==> src/rtl/chip8_timer_bank_pkg.sv <==
// chip8_timer_bank_pkg
//   Shared constants for the CHIP-8 timer bank: channel assignments, the
//   nominal tick rate and counter width, plus the prescaler divide helper.
//   Imported by chip8_timer_bank and timer_prescaler.
package chip8_timer_bank_pkg;

    localparam int unsigned CHIP8_DT_CH   = 0;
    localparam int unsigned CHIP8_ST_CH   = 1;
    localparam int unsigned CHIP8_TICK_HZ = 60;
    localparam int unsigned CHIP8_TIMER_W = 8;

    typedef enum int unsigned {
        CH_DT = CHIP8_DT_CH,
        CH_ST = CHIP8_ST_CH
    } chip8_ch_e;

    // Clocks per timer tick; integer divide, evaluated at elaboration.
    function automatic int unsigned calc_div(input int unsigned clk_hz,
                                             input int unsigned tick_hz);
        return clk_hz / tick_hz;
    endfunction

endpackage

==> src/rtl/timer_prescaler.sv <==
// timer_prescaler
//   Free-running divider counting 0..DIV-1 while en is high. tick is a
//   registered one-cycle pulse in the cycle after the count wraps.
//   With CLR_IDLE set, en low also clears the count (used for the tone
//   divider so every burst starts from 0); otherwise en low holds it.
// Ports:
//   clk  - system clock
//   rst  - asynchronous active-high reset
//   en   - count enable
//   tick - wrap pulse (registered)
module timer_prescaler
    import chip8_timer_bank_pkg::*;
#(
    parameter int unsigned DIV      = 2,
    parameter bit          CLR_IDLE = 1'b0
) (
    input  logic clk,
    input  logic rst,
    input  logic en,
    output logic tick
);

    localparam int unsigned  W    = (DIV > 2) ? $clog2(DIV) : 1;
    localparam logic [W-1:0] LAST = W'(DIV - 1);

    logic [W-1:0] cnt;

    always_ff @(posedge clk or posedge rst) begin
        if (rst) begin
            cnt  <= '0;
            tick <= 1'b0;
        end else if (en) begin
            if (cnt == LAST) begin
                cnt  <= '0;
                tick <= 1'b1;
            end else begin
                cnt  <= cnt + 1'b1;
                tick <= 1'b0;
            end
        end else begin
            tick <= 1'b0;
            if (CLR_IDLE) begin
                cnt <= '0;
            end
        end
    end

endmodule

==> src/rtl/chip8_timer_bank.sv <==
// chip8_timer_bank
//   Bank of NUM_CH CHIP-8 countdown timers decremented at TICK_HZ.
//   Channel 0 is the delay timer, channel 1 the sound timer.
//   Optional tone output enabled by defining CHIP8_TIMER_TONE_EN; when
//   undefined the tone logic is absent and tone_o is tied low.
// Ports:
//   clk, rst        - clock, asynchronous active-high reset
//   en              - prescaler enable (low freezes ticks and decrements)
//   ld_en/ld_sel/ld_val - one-cycle load of a channel counter
//   rd_en/rd_sel    - read request; rd_q/rd_v return data one cycle later
//   tick_o          - one-cycle pulse per prescaler wrap
//   nz_o            - per-channel counter-non-zero flags
//   tone_o          - square wave while channel TONE_CH is non-zero
module chip8_timer_bank
    import chip8_timer_bank_pkg::*;
#(
    parameter int unsigned NUM_CH   = 2,
    parameter int unsigned CNT_W    = CHIP8_TIMER_W,
    parameter int unsigned CLK_HZ   = 25000000,
    parameter int unsigned TICK_HZ  = CHIP8_TICK_HZ,
    parameter int unsigned TONE_CH  = CHIP8_ST_CH,
    parameter int unsigned TONE_DIV = 28409,
    localparam int unsigned SEL_W   = (NUM_CH > 1) ? $clog2(NUM_CH) : 1
) (
    input  logic              clk,
    input  logic              rst,
    input  logic              en,
    input  logic              ld_en,
    input  logic [SEL_W-1:0]  ld_sel,
    input  logic [CNT_W-1:0]  ld_val,
    input  logic              rd_en,
    input  logic [SEL_W-1:0]  rd_sel,
    output logic [CNT_W-1:0]  rd_q,
    output logic              rd_v,
    output logic              tick_o,
    output logic [NUM_CH-1:0] nz_o,
    output logic              tone_o
);

    localparam int unsigned DIV = calc_div(CLK_HZ, TICK_HZ);

    logic             tick;
    logic [CNT_W-1:0] cnt [NUM_CH];
    logic [CNT_W-1:0] rd_mux;

    timer_prescaler #(
        .DIV      (DIV),
        .CLR_IDLE (1'b0)
    ) u_tick (
        .clk  (clk),
        .rst  (rst),
        .en   (en),
        .tick (tick)
    );

    // Decrements are applied on the edge where the registered tick is high.
    assign tick_o = tick;

    always_comb begin
        for (int unsigned i = 0; i < NUM_CH; i++) begin
            nz_o[i] = (cnt[i] != '0);
        end
    end

    // Out-of-range selects match no channel and read back as 0.
    always_comb begin
        rd_mux = '0;
        for (int unsigned i = 0; i < NUM_CH; i++) begin
            if (rd_sel == SEL_W'(i)) begin
                rd_mux = cnt[i];
            end
        end
    end

    always_ff @(posedge clk or posedge rst) begin
        if (rst) begin
            for (int unsigned i = 0; i < NUM_CH; i++) begin
                cnt[i] <= '0;
            end
            rd_q <= '0;
            rd_v <= 1'b0;
        end else begin
            // Load wins over a same-edge decrement; out-of-range ld_sel
            // matches no channel and is dropped.
            for (int unsigned i = 0; i < NUM_CH; i++) begin
                if (ld_en && (ld_sel == SEL_W'(i))) begin
                    cnt[i] <= ld_val;
                end else if (tick && (cnt[i] != '0)) begin
                    cnt[i] <= cnt[i] - 1'b1;
                end
            end
            rd_v <= rd_en;
            if (rd_en) begin
                rd_q <= rd_mux;
            end
        end
    end

`ifdef CHIP8_TIMER_TONE_EN
    logic tone_tick;

    timer_prescaler #(
        .DIV      (TONE_DIV),
        .CLR_IDLE (1'b1)
    ) u_tone (
        .clk  (clk),
        .rst  (rst),
        .en   (nz_o[TONE_CH]),
        .tick (tone_tick)
    );

    always_ff @(posedge clk or posedge rst) begin
        if (rst) begin
            tone_o <= 1'b0;
        end else if (!nz_o[TONE_CH]) begin
            tone_o <= 1'b0;
        end else if (tone_tick) begin
            tone_o <= ~tone_o;
        end
    end
`else
    assign tone_o = 1'b0;
`endif

endmodule

==> config.mk <==
export PLATFORM = ihp-sg13g2
export DESIGN_NAME = chip8_timer_bank
export DESIGN_NICKNAME = d
export VERILOG_FILES = /design/src/rtl/chip8_timer_bank_pkg.sv /design/src/rtl/timer_prescaler.sv /design/src/rtl/chip8_timer_bank.sv
export SDC_FILE = /design/constraint.sdc
export NUM_CORES = 1
export LEC_CHECK = 0
export BUFFER_PORTS_ARGS = -buffer_cell sg13g2_buf_2
export CAP_MARGIN = 30
export CORE_ASPECT_RATIO = 1.1
export CORE_MARGIN = 22
export CORE_UTILIZATION = 40
export DETAILED_ROUTE_END_ITERATION = 10
export PLACE_DENSITY_LB_ADDON = 0.12
export REMOVE_ABC_BUFFERS = 1
export SETUP_SLACK_MARGIN = 0.3
export SYNTH_ARGS = -nofsm -noshare
export SYNTH_HDL_FRONTEND = slang
export SYNTH_SLANG_ARGS = --single-unit
==> constraint.sdc <==
create_clock -name clk -period 1.9 [get_ports clk]
set_clock_uncertainty 0.15 [all_clocks]
set_input_delay 0.38 -clock clk [delete_from_list [all_inputs] [get_ports clk]]
set_output_delay 0.38 -clock clk [all_outputs]
set_load 0.005 [all_outputs]
==> results.md, run 1 <==
- Critical Path AT: 940 ps
- Crit path from: cnt[2]
- Clock sinks: 45
- Post-synthesis xor/xnor area fraction: 0.0756
- CTS tree: done
- Synth-to-Final Area Change: 11.3%
- Register area share after synthesis: 0.547
- Vias per cell: 5.90
- Commonest non-fill, non-tap cells in the layout: 45 x dfrbpq_1, 29 x nor2_1, 29 x buf_2
- Hold path start: rd_q[2]
- CTS root buf: buf_4
- Core Util, Final: 0.460
- Routability Congestion: 0.526
- Critical Path, Cell by Cell: nor3_2, nand3_1, nor2_2, inv_1, buf_2
- Row cnt: 27
- Die area: 20900 um^2
- Vias in the first global route: 1633
- Max frequency: 0.680 GHz
- Die height: 149 um
- Critical path peak fanout: 4
- Yosys reg bits: 45
- Worst path bufs/invs: 2
- Clock transition at the registers of the reported paths: 40 ps
- Mean Syn Cell Area: 17.5 um^2
- CTS Hold Bufs: 0
- I/O pin total: 28
- Worst slew pin tran: 302 ps
- Core ar.: 9750 um^2
- Final Cycle Share: 0.774
- Drt initial violations: 91
- Largest cells by area after synthesis: dfrbpq_1 55%, a21oi_1 6.1%, nor2_1 5.4%
- Final wirelength: 6.47 mm
- CTS H-tree depth: 3
- Final hold vios: 0
- Final setup fails: 0
- Tapcells: 0
- Reg2reg start: u_tick.cnt[1]
- Share of layout cells above drive strength 1: 0.165
- CTS buffer count: 9
- Status: finished clean
- Worst reg2reg path depth: 6
- Final Max Tran Viols: 0
- Distinct cells, synth: 28
- Largest area contributor in the netlist: dfrbpq_1
- TritonRoute pass-1 iters: 4
- DRC: 0
- N_diodes: 0
- Largest net degree at the start of global routing: 9
- Total number of yosys warnings: 1
- Crit Path Category: flop to output port
- Post-DRT Antenna Nets: 0
- GRT overflow: 0
- Top-area cell type share of the netlist area: 0.547
- First-pass GRT wire length: 10.1 mm
- R2r setup slk: 530 ps
- Worst path slowest cell: dfrbpq_1
- RSZ-0062 raised after global routing: false
- Worst min path class: flop to flop
- Main combinational cell family by area after synthesis: simple AND/OR/NAND/NOR gates
- Hold Slack: 147 ps
- Input/output buffers: 26
- Max_cap viols: 0
- Critical path required time: 1370 ps
- Simple-Gate Fraction of Synth Area: 0.221
- Chip width: 140 um
- Max-fanout violation count: 0
- Nets: 292
- Multiplexer share of the synthesized area: 0.0270
- CP delay by family, top: simple AND/OR/NAND/NOR gates
- Synth Instances: 231
- Initial core utilization: 0.414
- Final Instance Area: 4490 um^2
- Max clock buf depth: 2
- Max_slew headroom: 0.880
- Worst hold path cell count: 2
- Worst hold endpoint: rd_q[2]
- WL/cell: 23.3 um
- Commonest non-fill, non-tap cell in the layout: dfrbpq_1
- Nature of the critical path endpoint: output port
- Worst Setup Start Kind: flop
- Leak Pwr: 347 nW
- Worst ir drop on vdd: 3.72 mV
- Reg2Reg Capture Point: u_tick.cnt[9]
- GRT Util Overall: 0.0454
- Routed vias: 1639
- Final Critical Period: 1470 ps
- Critical Path Max Stage Delay: 220 ps
- Post-DP HPWL: 5.00 mm
- Post-DP Area: 4310 um^2
- Post-synth design cell area: 4030 um^2
- Complex-gate fraction of the synthesized area: 0.0995
- Initial antenna violation count: 0
- Pwr dens: 476 nW/um^2
- TNS Setup: 0 ps
- Worst-Skew Late Latency: 230 ps
==> final cells by class <==
type	count	area (um^2)
fill	593	5260
sequential	45	2200
clock inverter	3	16.3
clock buffer	9	131
tie	1	7.26
inverter	10	54.4
timing repair buffer	42	357
multi-input combinational	168	1720
==> routing by layer <==
layer | vias to the layer above | global-route usage | wire (um)
Metal1 | 907 | - | -
Metal2 | 716 | 0.125 | 3760
Metal3 | 16 | 0.0644 | 2630
Metal4 | 0 | 0 | 73
Metal5 | - | 0 | 0
==> kinds of logic (layout without fill, tap and decap cells) <==
kind of cell | Yosys count | count (layout)
AOI/OAI and AO/OA | 43 | 43
xor gates and xnor gates | 21 | 21
buffers and inverters | 17 | 64
DFF | 45 | 45
muxes | 6 | 6
other | 1 | 1
and+or+nand+nor | 98 | 98
==> synth_stat cells <==
master / number
nand3_1: 6
inv_1: 10
xor2_1: 10
and2_1: 1
nor2_1: 30
a21oi_1: 27
nand2_1: 18
buf_2: 1
buf_4: 1
or2_1: 2
or4_1: 2
nand3b_1: 3
nand2b_1: 3
nor2_2: 1
xnor2_1: 11
mux2_1: 6
nor3_1: 7
nor2b_1: 14
or4_2: 1
or3_1: 1
o21ai_1: 14
nor3_2: 1
buf_1: 5
dfrbpq_1: 45
nor4_2: 3
tielo: 1
a221oi_1: 2
nand4_1: 5
==> power breakdown <==
part	internal, W	switching [W]
clock	0.000179	0.000207
combinational	0.000125	0.000105
sequential	0.00144	0.0000827
total	0.00174	0.000395
==> worst max path at each step <==
stage	cells after the start	slack, ps	to
2_1_floorplan	5	320	u_tick.cnt[18]
3_3_place_gp	7	320	u_tick.cnt[12]
3_5_place_dp	7	270	u_tick.cnt[9]
4_1_cts	5	340	nz_o[1]
5_1_grt	5	310	nz_o[1]
6_report	5	430	nz_o[1]
==> state kept, by name, summed over array words and instances (netlist names) <==
name / cells
cnt: 16
rd_q: 8
rd_v: 1
u_tick.cnt: 19
u_tick.tick: 1
==> per-stage QoR <==
step / cells / total power (W) / setup WS (ps)
floorplan: 224 / 0.00168 / 316
global placement: 264 / 0.00177 / 316
detailed placement: 264 / 0.00177 / 268
CTS: 277 / 0.00216 / 344
global route: 278 / 0.00223 / 314
finish: 278 / 0.00214 / 429
==> worst register-to-register path, stage delays in order (launching register included) <==
cell      delay, ps
dfrbpq_1        220
nand4_1         190
buf_1           170
nor3_1          220
nand3_1         140
xor2_1          120
nor2_1           50
==> what timing repair did <==
action,4_1_cts,5_1_grt
gates resized for setup,1,1
setup endpoints to repair,1,1
setup buffers,1,1
pin swaps,1,2
Note: power is estimated with default switching activity, not from simulation.
==> run 2: changes to the inputs <==
==> constraint.sdc (replaced) <==
create_clock -name clk -period 1.29 [get_ports clk]
set_clock_uncertainty 0.15 [all_clocks]
set_input_delay 0.258 -clock clk [delete_from_list [all_inputs] [get_ports clk]]
set_output_delay 0.258 -clock clk [all_outputs]
set_load 0.005 [all_outputs]
==> run 2 against run 1 <==
  * The run now ends with setup timing unresolved
  * Worst setup slack lost 440 ps
  * Wire length grew 8.8%
  * Final cell count grew 23%
  * Register-to-register slack lost 510 ps
  * Clock-buffer cell count is the same
  * Sequential power grew 46%
  * Clock power grew 46%
  * Sequential cell count is the same
  * Global-route usage grew 0.30 points
  * First-iteration DRC count grew 15%
  * Worst hold slack lost 96 ps
  * Die area is the same
  * Critical path type unchanged
==> results.md, run 2 (synthesis results as in run 1) <==
- Pwr dens: 640 nW/um^2 (+34%)
- Critical path required time: 880 ps (-490 ps)
- DP Cell Count: 296 (+12%)
- Vias per cell: 5.55 (-5.9%)
- Max_slew headroom: 0.911 (+0.0317)
- Internal power: 0.00265 W (+52%)
- Die area: 20900 um^2 (unchanged)
- Worst path slowest cell: dfrbpq_1
- Share of layout cells above drive strength 1: 0.260 (+0.0948)
- Largest net degree at the start of global routing: 9 (unchanged)
- GRT overflow: 0 (unchanged)
- Worst-Skew Late Latency: 230 ps (about the same)
- CTS H-tree depth: 3 (unchanged)
- Clk network pwr share: 0.171 (-0.009)
- Drt initial violations: 105 (+15%)
- Critical path peak fanout: 6 (+2)
- Failing checks: setup timing
- CTS buffer count: 9 (unchanged)
- Max_cap viols: 0 (unchanged)
- Worst min path class: input pin to flop
- Clock sinks: 45 (unchanged)
- Pre-CTS setup slack: -173 ps (-441 ps)
- Final Critical Period: 1300 ps
- Leak Pwr: 312 nW (-10%)
- Chip width: 140 um (unchanged)
- Post-DRT Antenna Nets: 0 (unchanged)
- Die height: 149 um (unchanged)
- DRC: 0 (unchanged)
- Commonest non-fill, non-tap cell in the layout: buf_1
- Worst path bufs/invs: 2 (unchanged)
- Max clock buf depth: 2 (unchanged)
- Status: finished, violations left
- First-pass GRT wire length: 11.2 mm (+11%)
- Crit Path Category: flop to output port
- CTS tree: done
- Most flops, register: u_tick.cnt
- Commonest non-fill, non-tap cells in the layout: 66 x buf_1, 39 x dfrbpq_1, 36 x buf_2
- RSZ-0062 raised after global routing: true
- Final wirelength: 7.03 mm (+8.8%)
- Most used cell, CP: nor2_2
- Input/output buffers: 26 (unchanged)
- I/O pin total: 28 (unchanged)
- Nature of the critical path endpoint: output port
- TritonRoute pass-1 iters: 4 (unchanged)
- Switching pwr: 0.000630 W (+60%)
- Final Instance Area: 5130 um^2 (+14%)
- Flop pwr share: 0.675 (-0.037)
- Initial antenna violation count: 0 (unchanged)
- Fin cells: 342 (+23%)
- Row cnt: 27 (unchanged)
- GRT Util Overall: 0.0484 (+0.00304)
- Worst Setup Start Kind: flop
- Worst ir drop on vdd: 7.15 mV (+92%)
- Tapcells: 0 (unchanged)
- Nets: 356 (+22%)
- N_diodes: 0 (unchanged)
- Critical Path Max Stage Delay: 240 ps (+20 ps)
- Switching share of power: 0.192 (+0.00708)
- CP delay by family, top: simple AND/OR/NAND/NOR gates
- Vias in the first global route: 1877 (+15%)
- Final Max Tran Viols: 0 (unchanged)
- Core ar.: 9750 um^2 (unchanged)
- Final hold vios: 0 (unchanged)
- Initial core utilization: 0.414 (unchanged)
- Critical Path, Cell by Cell: nor2_2, nand3_1, nor2_2, inv_2, buf_2
- CTS root buf: buf_4
- CTS Hold Bufs: 0 (unchanged)
- Final setup fails: 1 (+1)
- Synth-to-Final Area Change: 27.3%
- Critical Path AT: 890 ps (-50 ps)
- Worst slew pin tran: 222 ps (-79.4 ps)
- WL/cell: 20.6 um (-12%)
- Clock transition at the registers of the reported paths: 50 ps (about the same)
- Routed vias: 1897 (+16%)
- Routability Congestion: 0.524 (-0.27%)
- Max reg flops: 19 (unchanged)
- Combinational Power Share: 0.154 (+0.046)
- Post-DP Area: 4560 um^2 (+5.6%)
- Final Cycle Share: 1.01
- TNS Setup: -6.86 ps (-6.86 ps)
- Post-DP HPWL: 5.23 mm (+4.7%)
- Max frequency: 0.771 GHz
- Max-fanout violation count: 0 (unchanged)
- Fin worst setup slack: -6.86 ps (-436 ps)
- Biggest regs: u_tick.cnt: 19 flops, cnt: 16 flops, rd_q: 8 flops
run 2: cell count changes in the layout (fill, tap and decap cells not counted), sizes merged:
cell | previous run | this run
buf | 51 | 115
run 2: final cells by class:
class                      instances  area (um^2)
inverter                          10         56.2
multi-input combinational        168         1830
sequential                        45         2220
clock buffer                       9          131
fill                             569         4620
clock inverter                     3         16.3
tie                                1         7.26
timing repair buffer             106          873
run 2: per-layer routing:
metal   wire (um)  global-route usage  vias up  share of wire
Metal4        227                   0        0          0.032
Metal1          -                   -     1041              -
Metal5          0                   0        -              0
Metal3       2900              0.0719       36           0.41
Metal2       3910               0.130      820           0.56
run 2: final timing paths:
kind / start / end / slack [ps] / depth (start not counted)
worst max-delay path: cnt[6] / nz_o[1] / -7 / 5
worst min-delay path: ld_val[7] / cnt[15] / 50 / 3
worst max register to register: cnt[6] / cnt[3] / 20 / 9
worst min register to register: rd_q[7] / rd_q[7] / 150 / 2
max in group asynchronous: rst / rd_q[2] / 500 / 3
min in group asynchronous: rst / u_tick.cnt[0] / 200 / 2
run 2: power groups by stage:
stage                     Clock, W  Sequential (W)  Combinational, W
after floorplan                  0         0.00223          0.000238
after global placement           0         0.00222          0.000429
after detailed placement         0         0.00222          0.000434
after CTS                 0.000592         0.00221          0.000485
after global routing      0.000635         0.00223          0.000562
final                     0.000563         0.00222          0.000506
run 2: worst min-delay path: cells and delay by family:
kind / cells / cell delay [ps]
AO/OA/AOI/OAI: 1 / 40
buffers and inverters: 1 / 60
AND/OR/NAND/NOR: 1 / 40
run 2: what timing repair did:
action | in CTS | in global routing
setup endpoints to repair | 37 | 37
pin swaps | 25 | 17
setup buffers | 25 | 9
gates resized for setup | 27 | 16
run 2: metrics by stage:
| step | total power (W) | hold slack, ps | util |
|---|---|---|---|
| floorplan | 0.00247 | 119 | - |
| global placement | 0.00265 | 134 | 0.467 |
| detailed placement | 0.00266 | 136 | 0.467 |
| CTS | 0.00329 | 34.6 | 0.514 |
| global route | 0.00343 | 31.2 | 0.526 |
| finish | 0.00328 | 50.9 | 0.526 |
